`config.mk`:
```
export PLATFORM = ihp-sg13g2
export DESIGN_NAME = spi_cmd_decoder_flat
export DESIGN_NICKNAME = d
export VERILOG_FILES = /design/src/rtl/spi_cmd_decoder_if.sv /design/src/rtl/spi_cmd_decoder.sv /design/src/flat_wrapper.sv
export SDC_FILE = /design/constraint.sdc
export NUM_CORES = 1
export LEC_CHECK = 0
export BUFFER_PORTS_ARGS = -buffer_cell sg13g2_buf_2
export CAP_MARGIN = 40
export CORE_MARGIN = 22
export CORE_UTILIZATION = 49
export CTS_BUF_LIST = sg13g2_buf_4 sg13g2_buf_8
export DETAILED_ROUTE_END_ITERATION = 10
export PLACE_DENSITY = 0.91
export SYNTH_ARGS = -nofsm -noshare
export SYNTH_HDL_FRONTEND = slang
export SYNTH_SLANG_ARGS = --single-unit
export TNS_END_PERCENT = 30
```
`constraint.sdc`:
```
create_clock -name clk -period 1 [get_ports clk]
set_input_delay 0.1 -clock clk [delete_from_list [all_inputs] [get_ports clk]]
set_output_delay 0.1 -clock clk [all_outputs]
set_load 0.1 [all_outputs]
```
`src/rtl/spi_cmd_decoder_if.sv`:
```
// Bundle between the SPI receive stage and the command decoder, plus the
// decoder's register-bus outputs and a debug view of its FSM state.
interface spi_cmd_decoder_if #(
   parameter int WIDTH = 8
);
   // Handshake: byte_ready is a level from the sclk domain. A byte is offered
   // on its rising edge, and command_byte must hold until byte_ready falls.
   // There is no backpressure: an offered byte is either decoded or dropped.
   // The register-side strobes (reg_wr_en/reg_rd_en) are one-clk valid
   // pulses, and reg_addr/reg_wr_data are qualified by them.
   logic             cs;
   logic [WIDTH-1:0] command_byte;
   logic             byte_ready;
   logic [WIDTH-1:0] reg_addr;
   logic [WIDTH-1:0] reg_wr_data;
   logic             reg_wr_en;
   logic             reg_rd_en;
   logic             frame_error;
   logic [7:0]       cmd_count;
   logic [7:0]       err_count;
   logic [1:0]       dbg_state;

   modport master (
      output cs, command_byte, byte_ready,
      input  reg_addr, reg_wr_data, reg_wr_en, reg_rd_en, frame_error,
             cmd_count, err_count, dbg_state
   );

   modport slave (
      input  cs, command_byte, byte_ready,
      output reg_addr, reg_wr_data, reg_wr_en, reg_rd_en, frame_error,
             cmd_count, err_count, dbg_state
   );
endinterface

```
`src/rtl/spi_cmd_decoder.sv`:
```
// Decodes WRITE/READ/NOP command frames delivered byte-wise by an SPI
// receive stage into one-clk register strobes, and counts commands and errors.
module spi_cmd_decoder #(
   parameter int WIDTH       = 8,
   parameter int SYNC_STAGES = 2
) (
   input  logic                clk,
   input  logic                rst,
   spi_cmd_decoder_if.slave    bus
);
   typedef enum logic [1:0] {
      IDLE     = 2'd0,
      GET_ADDR = 2'd1,
      GET_DATA = 2'd2,
      DISCARD  = 2'd3
   } state_t;

   localparam logic [WIDTH-1:0] OP_NOP   = WIDTH'(0);
   localparam logic [WIDTH-1:0] OP_WRITE = WIDTH'(1);
   localparam logic [WIDTH-1:0] OP_READ  = WIDTH'(2);

   logic [SYNC_STAGES-1:0] r_cs_sync;
   logic [SYNC_STAGES-1:0] r_br_sync;
   logic                   r_br_prev;
   state_t                 r_state;
   logic                   r_is_write;
   logic [WIDTH-1:0]       r_addr;
   logic [WIDTH-1:0]       r_wr_data;
   logic                   r_wr_en;
   logic                   r_rd_en;
   logic                   r_frame_error;
   logic [7:0]             r_cmd_count;
   logic [7:0]             r_err_count;

   logic                   w_cs_s;
   logic                   w_strobe;
   state_t                 w_next;
   logic                   w_op_ld;
   logic                   w_ld_addr;
   logic                   w_ld_data;
   logic                   w_wr;
   logic                   w_rd;
   logic                   w_err;

   // cs synchronizer idles at 1 so a reset looks like a deselected bus.
   always_ff @(posedge clk or posedge rst) begin
      if (rst) begin
         r_cs_sync <= '1;
         r_br_sync <= '0;
         r_br_prev <= 1'b0;
      end else begin
         r_cs_sync <= {r_cs_sync[SYNC_STAGES-2:0], bus.cs};
         r_br_sync <= {r_br_sync[SYNC_STAGES-2:0], bus.byte_ready};
         r_br_prev <= r_br_sync[SYNC_STAGES-1];
      end
   end

   assign w_cs_s   = r_cs_sync[SYNC_STAGES-1];
   assign w_strobe = r_br_sync[SYNC_STAGES-1] & ~r_br_prev;

   always_ff @(posedge clk or posedge rst) begin
      if (rst) r_state <= IDLE;
      else     r_state <= w_next;
   end

   // Deselect outranks a simultaneous strobe, so an in-flight byte is dropped.
   always_comb begin
      w_next    = r_state;
      w_op_ld   = 1'b0;
      w_ld_addr = 1'b0;
      w_ld_data = 1'b0;
      w_wr      = 1'b0;
      w_rd      = 1'b0;
      w_err     = 1'b0;
      if (w_cs_s) begin
         w_next = IDLE;
         if (r_state == GET_ADDR || r_state == GET_DATA) w_err = 1'b1;
      end else if (w_strobe) begin
         case (r_state)
            IDLE: begin
               if (bus.command_byte == OP_WRITE || bus.command_byte == OP_READ) begin
                  w_op_ld = 1'b1;
                  w_next  = GET_ADDR;
               end else if (bus.command_byte != OP_NOP) begin
                  w_err  = 1'b1;
                  w_next = DISCARD;
               end
            end
            GET_ADDR: begin
               w_ld_addr = 1'b1;
               if (r_is_write) begin
                  w_next = GET_DATA;
               end else begin
                  w_rd   = 1'b1;
                  w_next = IDLE;
               end
            end
            GET_DATA: begin
               w_ld_data = 1'b1;
               w_wr      = 1'b1;
               w_next    = IDLE;
            end
            default: w_next = DISCARD;
         endcase
      end
   end

   always_ff @(posedge clk or posedge rst) begin
      if (rst) begin
         r_is_write    <= 1'b0;
         r_addr        <= '0;
         r_wr_data     <= '0;
         r_wr_en       <= 1'b0;
         r_rd_en       <= 1'b0;
         r_frame_error <= 1'b0;
         r_cmd_count   <= 8'd0;
         r_err_count   <= 8'd0;
      end else begin
         r_wr_en       <= w_wr;
         r_rd_en       <= w_rd;
         r_frame_error <= w_err;
         if (w_op_ld)   r_is_write <= (bus.command_byte == OP_WRITE);
         if (w_ld_addr) r_addr     <= bus.command_byte;
         if (w_ld_data) r_wr_data  <= bus.command_byte;
         if (w_wr || w_rd) r_cmd_count <= r_cmd_count + 8'd1;
         if (w_err && r_err_count != 8'hFF) r_err_count <= r_err_count + 8'd1;
      end
   end

   assign bus.reg_addr    = r_addr;
   assign bus.reg_wr_data = r_wr_data;
   assign bus.reg_wr_en   = r_wr_en;
   assign bus.reg_rd_en   = r_rd_en;
   assign bus.frame_error = r_frame_error;
   assign bus.cmd_count   = r_cmd_count;
   assign bus.err_count   = r_err_count;
   assign bus.dbg_state   = r_state;
endmodule

```
`src/flat_wrapper.sv`:
```
// flat-port wrapper written by rule: the top's interface ports become plain ports
module spi_cmd_decoder_flat 
#(
   parameter int WIDTH       = 8,
   parameter int SYNC_STAGES = 2
)
  (clk, rst, bus_cs, bus_command_byte, bus_byte_ready, bus_reg_addr, bus_reg_wr_data, bus_reg_wr_en, bus_reg_rd_en, bus_frame_error, bus_cmd_count, bus_err_count, bus_dbg_state);
  spi_cmd_decoder_if #(.WIDTH(WIDTH)) bus_i ();
  input  logic clk;
  input  logic rst;
  input wire logic [$bits(bus_i.cs)-1:0] bus_cs;
  input wire logic [$bits(bus_i.command_byte)-1:0] bus_command_byte;
  input wire logic [$bits(bus_i.byte_ready)-1:0] bus_byte_ready;
  output wire logic [$bits(bus_i.reg_addr)-1:0] bus_reg_addr;
  output wire logic [$bits(bus_i.reg_wr_data)-1:0] bus_reg_wr_data;
  output wire logic [$bits(bus_i.reg_wr_en)-1:0] bus_reg_wr_en;
  output wire logic [$bits(bus_i.reg_rd_en)-1:0] bus_reg_rd_en;
  output wire logic [$bits(bus_i.frame_error)-1:0] bus_frame_error;
  output wire logic [$bits(bus_i.cmd_count)-1:0] bus_cmd_count;
  output wire logic [$bits(bus_i.err_count)-1:0] bus_err_count;
  output wire logic [$bits(bus_i.dbg_state)-1:0] bus_dbg_state;
  assign bus_i.cs = bus_cs;
  assign bus_i.command_byte = bus_command_byte;
  assign bus_i.byte_ready = bus_byte_ready;
  assign bus_reg_addr = bus_i.reg_addr;
  assign bus_reg_wr_data = bus_i.reg_wr_data;
  assign bus_reg_wr_en = bus_i.reg_wr_en;
  assign bus_reg_rd_en = bus_i.reg_rd_en;
  assign bus_frame_error = bus_i.frame_error;
  assign bus_cmd_count = bus_i.cmd_count;
  assign bus_err_count = bus_i.err_count;
  assign bus_dbg_state = bus_i.dbg_state;
  spi_cmd_decoder #(.WIDTH(WIDTH), .SYNC_STAGES(SYNC_STAGES)) u_core (.clk(clk), .rst(rst), .bus(bus_i));
endmodule
```
==> results of run 1 <==
==> state kept, by name (all words and copies together) (netlist names) <==
name                    flops
u_core.bus.cmd_count        8
u_core.bus.dbg_state        2
u_core.bus.err_count        8
u_core.bus.frame_error      1
u_core.bus.reg_addr         8
u_core.bus.reg_rd_en        1
u_core.bus.reg_wr_data      8
u_core.bus.reg_wr_en        1
u_core.r_br_prev            1
u_core.r_br_sync            2
u_core.r_cs_sync            2
u_core.r_is_write           1
==> synthesized netlist by cell type (all sizes together) <==
cell type / n / share of area [%]
or4: 2 / 0.89
o21ai: 4 / 1.1
nor2: 5 / 1.2
inv: 6 / 1.0
buf: 2 / 0.67
a22oi: 2 / 0.67
or2: 2 / 0.56
a21o: 2 / 0.78
nand4: 3 / 1.0
nand2b: 4 / 1.1
nand3b: 1 / 0.39
nand2: 14 / 3.1
xnor2: 6 / 2.7
xor2: 2 / 0.89
nand3: 2 / 0.56
and4: 2 / 0.89
dfrbpq: 43 / 65
nor4: 1 / 0.34
or3: 1 / 0.39
mux2: 22 / 12
and3: 2 / 0.78
a21oi: 5 / 1.4
nor3: 2 / 0.56
and2: 6 / 1.7
==> stage by stage <==
step                hold slack, ps  cells  setup slack (ps)  power, mW
finish                         138    248             -61.6       5.35
global route                   128    248              -127       5.53
CTS                            126    244             -51.1       5.36
detailed placement             184    225              -119       4.63
global placement               184    225              -100       4.60
floorplan                      132    141              -237       4.23
==> routing by layer <==
metal / global-route usage, % / vias up
Metal5: 0 / -
Metal4: 0 / 0
Metal3: 7.39 / 12
Metal2: 16.3 / 610
Metal1: - / 735
==> cells by family (layout without fill, tap and decap cells) <==
kind of cell           after synthesis  after routing  share of synthesized area (%)
AND/OR/NAND/NOR                     47             47                           13.5
flip-flops                          43             43                           64.9
multiplexers                        22             22                           12.3
AO/OA/AOI/OAI                       13             13                           3.97
XOR/XNOR                             8              8                           3.58
buffers and inverters                8            115                           1.68
==> power groups by stage <==
stage	clock network, mW	logic (mW)	registers, mW
2_1_floorplan	0	0.264	3.96
3_5_place_dp	0	1.72	2.91
6_report	0.730	1.74	2.88
5_1_grt	0.814	1.81	2.91
3_3_place_gp	0	1.70	2.90
4_1_cts	0.742	1.73	2.88
==> how the worst max path moves through the flow <==
stage,end,slack (ps),cells after the start
2_1_floorplan,u_core.bus.cmd_count[7],-240,5
3_3_place_gp,u_core.bus.err_count[0],-100,6
3_5_place_dp,u_core.bus.err_count[6],-120,6
4_1_cts,u_core.bus.cmd_count[4],-50,6
5_1_grt,u_core.bus.cmd_count[4],-130,6
6_report,u_core.bus.cmd_count[4],-60,6
==> repair_timing <==
| item | in CTS | in global routing |
|---|---|---|
| endpoints found under the setup margin | 17 | 25 |
| hold buffers | 2 | 0 |
| endpoints found under the hold margin | 2 | 0 |
| setup buffers | 3 | 4 |
| pin swaps | 3 | 11 |
| resized for setup | 7 | 10 |
| cloned | 0 | 0 |
==> critical path, delay by kind of cell, from the launching register on <==
family,cells,cell delay (ps)
XOR/XNOR,1,90
AO/OA/AOI/OAI,1,130
flip-flops,1,200
buffers and inverters,1,110
AND/OR/NAND/NOR,3,400
==> area by class of cell <==
| class | instances | area, µm² |
|---|---|---|
| Sequential cell | 43 | 2120 |
| Clock inverter | 5 | 27.2 |
| Inverter | 6 | 32.7 |
| Multi-Input combinational cell | 90 | 1140 |
| Fill cell | 298 | 2130 |
| Clock buffer | 9 | 131 |
| Timing Repair Buffer | 95 | 855 |
==> flow_summary.ini, run 1 <==
[run_status]
status = finished with violations
violations = negative setup slack

[sta]
maxSlewViolCount = 0
layout_min_cycle_time_ps = 1060
drv_fanout = 0
setup_ws_ps = -61.6
finalSetupViolCount = 9
fin_tns_setup_ps = -228
hold_viol_final = 0
relSlewSlack_pct = 91.1
fin_crit_sh_pct = 106
rsz0062_at_grt = true
max_freq_ghz = 0.942
skew_ps = 6.87
tightest_slew_ps = 224

[yosys]
avgSynthCellArea_um2 = 23.0
synthDistinctLibCells = 26
ys_ff_latch = 43
syn_nets = 153
yosysWarningCount = 1
synth_area_mm2 = 0.00324
synthCells = 141
yosysSeqAreaShare_pct = 64.9

[critical_path]
r2r_end = u_core.bus.cmd_count[4]
slowest_stage = and4_1
path_class = flip-flop to flip-flop
critPathCaptureType = flip-flop
worstPathMaxFanout = 4
critPathLaunchType = flip-flop
critPathMaxStageDelay_ps = 230
reg2reg_slack_ps = -60
r2r_start = u_core.bus.dbg_state[1]
startpoint = u_core.bus.dbg_state[1]
r2r.worst_path.cells = 6
required_ps = 1110
crit_chain = nand2b_2 -> o21ai_1 -> and4_1 -> buf_2 -> nand2_2 -> xnor2_1
critical_path_arrival_ps = 1170

[final_layout]
area_growth_pct = 32.8
finalInstanceArea_mm2 = 0.00431
utilization_pct = 66.9
drive_gt1_share_pct = 36.3
final_cell_mix = 54 x buf_2, 36 x buf_1, 33 x dfrbpq_1
layout.nets = 257
antenna_cells = 0
final_common_cell = buf_2

[global_route]
grt_pass1_wl_mm = 9.25
grt_usage_pct = 5.63
antenna_found_initial = 0
grt_max_degree = 9
grt_pass1_vias = 1401
grt.overflow.total = 0

[placed_design]
place_congestion = 0.516
port_buffers = 48
dp_hpwl_mm = 4.64
place_area_mm2 = 0.00399

[route]
drc = 0
wl_metal4_um = 76
wl_metal2_mm = 3.82
ant_nets = 0
top_layer = Metal4
vias_per_cell = 5.47
avgRoutedWirePerCell_um = 24.9
num_vias = 1357
wl_metal3_mm = 2.28
first_pass_iters = 4
drtIter0Drc = 99
drt-total-wl_mm = 6.17

[clocking]
cts-root-buf = buf_4
cts_max_path_buffers = 2
clock_sinks = 43
cts_htree_levels = 3
cts_buffers = 9
cts.clk_slew.worst_paths_ps = 40
cts_tree = done
clock_latency_ps = 230

[power]
internal-power_mw = 3.51
pwr-share-clk_pct = 13.6
switching_share_pct = 34.5
p_sw_mw = 1.84
ir_worst_vdd_v = 0.00966
seqPwrFrac_pct = 53.9
power.density_mw_per_mm2 = 1240
power_frac_comb_pct = 32.5
p_leak_nw = 165

[floorplan]
initial_core_util_pct = 50.4
die_x_um = 125
n_tap_cell = 0
ioPinCount = 49
num_rows = 21
dieArea_mm2 = 0.0157
fp.coreArea_mm2 = 0.00644
dieHeight_um = 125

[run]
cap_violations = 0

[worst_hold_path]
hp-start = bus_command_byte[2]
min_path_cells = 3
hp-class = input pin to flip-flop
hold_end = u_core.bus.reg_addr[2]
(Power assumes the default switching activity.)
==> run 2: changes to the inputs <==
Settings changed: CORE_ASPECT_RATIO set to 0.5, CORE_UTILIZATION 49 to 35, PLACE_DENSITY 0.91 to 0.72.
==> run 2 against run 1 <==
Effect of this change: largest cell class unchanged; utilization fell by 18 points; total power rose by 0.14%; global-route usage fell by 1.2 points; die area rose by 28%; sequential share of layout area barely moved; clock power rose by 2%; design area barely moved; routed wire length rose by 2.4%; register-to-register slack improved by 40 ps; count of clock-buffer cells in the layout did not move; largest power group unchanged; first-iteration DRC count fell by 54%; the run still ends with negative setup slack unresolved; non-clock buffer count rose by 2.
==> flow_summary.ini, run 2 (synthesis gave the netlist of run 1 again) <==
[run_status]
status = finished with violations
violations = negative setup slack

[sta]
layout_min_cycle_time_ps = 1030
setup_ws_ps = -25.7
finalSetupViolCount = 4
max_freq_ghz = 0.975
hold_ws_ps = 142
skew_ps = 3.33
relSlewSlack_pct = 91.1
fin_tns_setup_ps = -64.0
rsz0062_at_grt = true
tightest_slew_ps = 224
drv_fanout = 0
maxSlewViolCount = 0
hold_viol_final = 0
fin_crit_sh_pct = 103

[route]
drtIter0Drc = 46
drc = 0
vias_per_cell = 5.36
wl_metal4_um = 16
first_pass_iters = 4
drt-total-wl_mm = 6.32
ant_nets = 0
num_vias = 1351
top_layer = Metal4
wl_metal3_mm = 2.26
avgRoutedWirePerCell_um = 25.1
wl_metal2_mm = 4.05

[placed_design]
dp_hpwl_mm = 5.07
place_congestion = 0.503
dp_cells = 228
port_buffers = 48

[global_route]
antenna_found_initial = 0
grt_max_degree = 9
grt_pass1_wl_mm = 9.86
grt_usage_pct = 4.44
grt.overflow.total = 0
grt_pass1_vias = 1457

[floorplan]
fp.coreArea_mm2 = 0.00873
dieHeight_um = 112
ioPinCount = 49
die_x_um = 180
initial_core_util_pct = 37.2
num_rows = 17
n_tap_cell = 0
dieArea_mm2 = 0.0202

[worst_hold_path]
min_path_cells = 3
hp-class = input pin to flip-flop
hold_end = u_core.bus.reg_wr_data[7]
hp-start = bus_command_byte[7]

[power]
p_leak_nw = 303
pwr-share-clk_pct = 13.9
seqPwrFrac_pct = 53.6
switching_share_pct = 34.4
p_sw_mw = 1.84
internal-power_mw = 3.52
power.density_mw_per_mm2 = 1250
power_frac_comb_pct = 32.5
ir_worst_vdd_v = 0.0109

[clocking]
clock_latency_ps = 220
cts_max_path_buffers = 2
cts-root-buf = buf_4
cts.clk_slew.worst_paths_ps = 50
cts_tree = done
cts_buffers = 9
cts_htree_levels = 3
clock_sinks = 43

[critical_path]
r2r_end = u_core.bus.cmd_count[5]
required_ps = 1110
path_class = flip-flop to flip-flop
critPathLaunchType = flip-flop
r2r.worst_path.cells = 6
reg2reg_slack_ps = -30
critPathCaptureType = flip-flop
critical_path_arrival_ps = 1130
r2r_start = u_core.bus.dbg_state[1]
worstPathMaxFanout = 5

[final_layout]
finalNonFillerCells = 252
area_growth_pct = 32.7
layout.nets = 259
final_cell_mix = 53 x buf_2, 40 x buf_1, 34 x dfrbpq_1
final_common_cell = buf_2
antenna_cells = 0
fillers = 497
drive_gt1_share_pct = 33.7

[run]
cap_violations = 0
[run 2: worst max-delay path by stage]
stage,start,to,slack [ps],cells past startpoint
floorplan,u_core.bus.dbg_state[0],u_core.bus.cmd_count[7],-240,5
global placement,bus_command_byte[2],u_core.bus.err_count[6],-90,6
detailed placement,bus_command_byte[2],u_core.bus.err_count[6],-120,6
CTS,u_core.bus.dbg_state[1],u_core.bus.cmd_count[5],-20,6
global route,u_core.bus.dbg_state[1],u_core.bus.cmd_count[4],-110,6
finish,u_core.bus.dbg_state[1],u_core.bus.cmd_count[5],-30,6
[run 2: power groups by stage]
stage / clock network (mW) / logic [mW] / registers (mW)
floorplan: 0 / 0.264 / 3.96
global placement: 0 / 1.71 / 2.90
detailed placement: 0 / 1.73 / 2.91
CTS: 0.768 / 1.74 / 2.89
global route: 0.836 / 1.82 / 2.90
finish: 0.743 / 1.74 / 2.88
[run 2: repair_timing]
action / 4_1_cts / 5_1_grt
gates resized for setup: 6 / 6
gates cloned: 0 / 0
setup buffers: 2 / 4
hold endpoints to repair: 2 / 0
hold buffers: 2 / 0
pin swaps: 4 / 5
setup endpoints to repair: 9 / 24
[run 2: cell type report]
type,count,area [µm²],area share (%)
sequential,43,2120,49.3
multi-input combinational,90,1130,26.3
timing repair buffer,97,851,19.8
clock buffer,9,131,3.03
clock inverter,7,38.1,0.885
inverter,6,32.7,0.759
[run 2: metal layers]
metal | GRT usage [%] | vias to the layer above
Metal4 | 0 | 0
Metal1 | - | 742
Metal2 | 13.2 | 603
Metal5 | 0 | -
Metal3 | 5.68 | 6
[run 2: metrics by stage]
stage,util [%],instance area [µm²],power (mW),worst slack (ps)
6_report,49.3,4310,5.36,-25.7
5_1_grt,49.3,4310,5.56,-112
4_1_cts,48.7,4250,5.40,-18.3
3_5_place_dp,46.0,4010,4.64,-118
3_3_place_gp,46.0,4010,4.61,-93.7
2_1_floorplan,-,3280,4.23,-237
[run 2: critical path: stages, from the launching register on]
cell and delay [ps]:
dfrbpq_2 200, nand2b_2 120, o21ai_1 120, and4_1 220, buf_2 110, nand2_2 50, xnor2_1 90
==> run 3: changes to the inputs <==
Settings changed: CORE_ASPECT_RATIO 0.5 to unset, CORE_UTILIZATION 35 to 49, PLACE_DENSITY 0.72 to 0.91, REMOVE_ABC_BUFFERS set to 1.
==> run 3 against run 2 <==
Effect of this change: the flow still finishes with violations (negative setup slack); sequential cell count unchanged; combinational power about the same; sequential share of layout area decreased by 0.66 points; clock power decreased by 3.8%; clock skew increased by 0.97 ps; critical endpoint is now u_core.bus.err_count[3]; sequential power about the same; worst hold slack improved by 7.1 ps; final cell count unchanged; first-iteration DRC count increased by 26%; setup slack improved by 13 ps; utilization increased by 18 points; largest power group unchanged.
==> flow_summary.ini, run 3 (synthesis gave the netlist of run 1 again) <==
[run_status]
status = finished with violations
violations = negative setup slack

[global_route]
antenna_found_initial = 0
grt_max_degree = 9
grt_pass1_wl_mm = 10.1
grt.overflow.total = 0
grt_pass1_vias = 1463
grt_usage_pct = 5.99

[route]
avgRoutedWirePerCell_um = 25.5
first_pass_iters = 4
drt-total-wl_mm = 6.42
num_vias = 1370
vias_per_cell = 5.44
ant_nets = 0
drtIter0Drc = 58
drc = 0

[sta]
maxSlewViolCount = 0
finalSetupViolCount = 7
fin_crit_sh_pct = 101
max_freq_ghz = 0.987
skew_ps = 4.30
tightest_slew_ps = 223
hold_viol_final = 0
drv_fanout = 0
relSlewSlack_pct = 91.1
layout_min_cycle_time_ps = 1010
setup_ws_ps = -13.2
rsz0062_at_grt = true
fin_tns_setup_ps = -59.9

[critical_path]
critPathMaxStageDelay_ps = 190
critPathTopFamily = simple AND/OR/NAND/NOR gates
worstPathMaxFanout = 4
critical_path_arrival_ps = 1100
path_buf_inv = 1
path_common_cell = and2_1
required_ps = 1090
slowest_stage = dfrbpq_1
crit_chain = and4_1 -> and2_1 -> nand4_1 -> buf_2 -> and2_1 -> a22oi_1
critPathLaunchType = flip-flop
critPathCaptureType = flip-flop
path_class = flip-flop to flip-flop

[final_layout]
final_cell_mix = 55 x buf_2, 40 x dfrbpq_1, 37 x buf_1
multi_input_area_mm2 = 0.00112
area_growth_pct = 33.8
finalNonFillerCells = 252
layout.nets = 261
antenna_cells = 0
drive_gt1_share_pct = 32.5
fillers = 300
regArea_mm2 = 0.00211
final_common_cell = buf_2

[floorplan]
n_tap_cell = 0
initial_core_util_pct = 50.4
ioPinCount = 49
dieHeight_um = 125
fp.coreArea_mm2 = 0.00644
num_rows = 21
dieArea_mm2 = 0.0157
die_x_um = 125

[clocking]
cts_max_path_buffers = 2
cts_htree_levels = 3
cts.clk_slew.worst_paths_ps = 50
cts-root-buf = buf_4
clock_latency_ps = 220
cts_buffers = 9
cts_tree = done
clock_sinks = 43

[power]
ir_worst_vdd_v = 0.00751
p_leak_nw = 162
power.density_mw_per_mm2 = 1230

[placed_design]
port_buffers = 48
place_congestion = 0.526
dp_hpwl_mm = 4.78
dp_cells = 227

[run]
cap_violations = 0

[worst_hold_path]
hp-class = input pin to flip-flop
[run 3: worst min-delay path, stage by stage]
cell and delay, ps:
buf_2 60, buf_1 70, mux2_1 110
[run 3: timing repair]
item                                   CTS  global route
endpoints found under the hold margin    2             0
pin swaps                                9             6
setup buffers                            8             2
setup endpoints to repair               19            24
hold buffers                             2             0
resized for setup                        9             6
[run 3: final timing paths]
check,start,endpoint,slack (ps),depth (start not counted)
setup / recovery,u_core.bus.err_count[2],u_core.bus.err_count[3],-10,6
hold / removal,bus_command_byte[7],u_core.bus.reg_wr_data[7],150,3
setup reg to reg,u_core.bus.err_count[2],u_core.bus.err_count[3],-10,6
hold reg to reg,u_core.r_br_sync[0],u_core.r_br_sync[1],200,0
max in group asynchronous,rst,u_core.bus.reg_addr[0],500,3
min in group asynchronous,rst,u_core.r_br_sync[1],210,2
[run 3: final cells by class]
type	count	share of cell area, %
multi-input cells	90	25.8
clock buffers	9	3.01
flip-flops and latches	43	48.6
repair buffers	99	21.1
clock inverters	5	0.627
inverters	6	0.752
[run 3: routing by layer]
layer	wire [µm]	vias to the layer above	track usage, %	part of all wire, %
Metal1	-	744	-	-
Metal2	3920	613	17.3	61
Metal3	2370	13	7.93	37
Metal4	123	0	0	1.9
Metal5	0	-	0	0
[run 3: power breakdown]
part | total [mW] | switching, mW | internal [mW]
logic | 1.76 | 1.35 | 0.420
registers | 2.86 | 0.128 | 2.73
clock network | 0.715 | 0.370 | 0.345
total | 5.34 | 1.84 | 3.50
[run 3: stage by stage]
stage / setup slack [ps] / hold slack (ps) / utilization, % / power [mW] / cell area, µm²
after floorplan: -449 / 132 / - / 4.19 / 3220
after global placement: -84.2 / 185 / 62.5 / 4.59 / 4020
after detailed placement: -122 / 186 / 62.5 / 4.63 / 4020
after CTS: -25.1 / 141 / 67.0 / 5.36 / 4310
after global routing: -98.1 / 143 / 67.4 / 5.52 / 4340
final: -13.2 / 149 / 67.4 / 5.34 / 4340
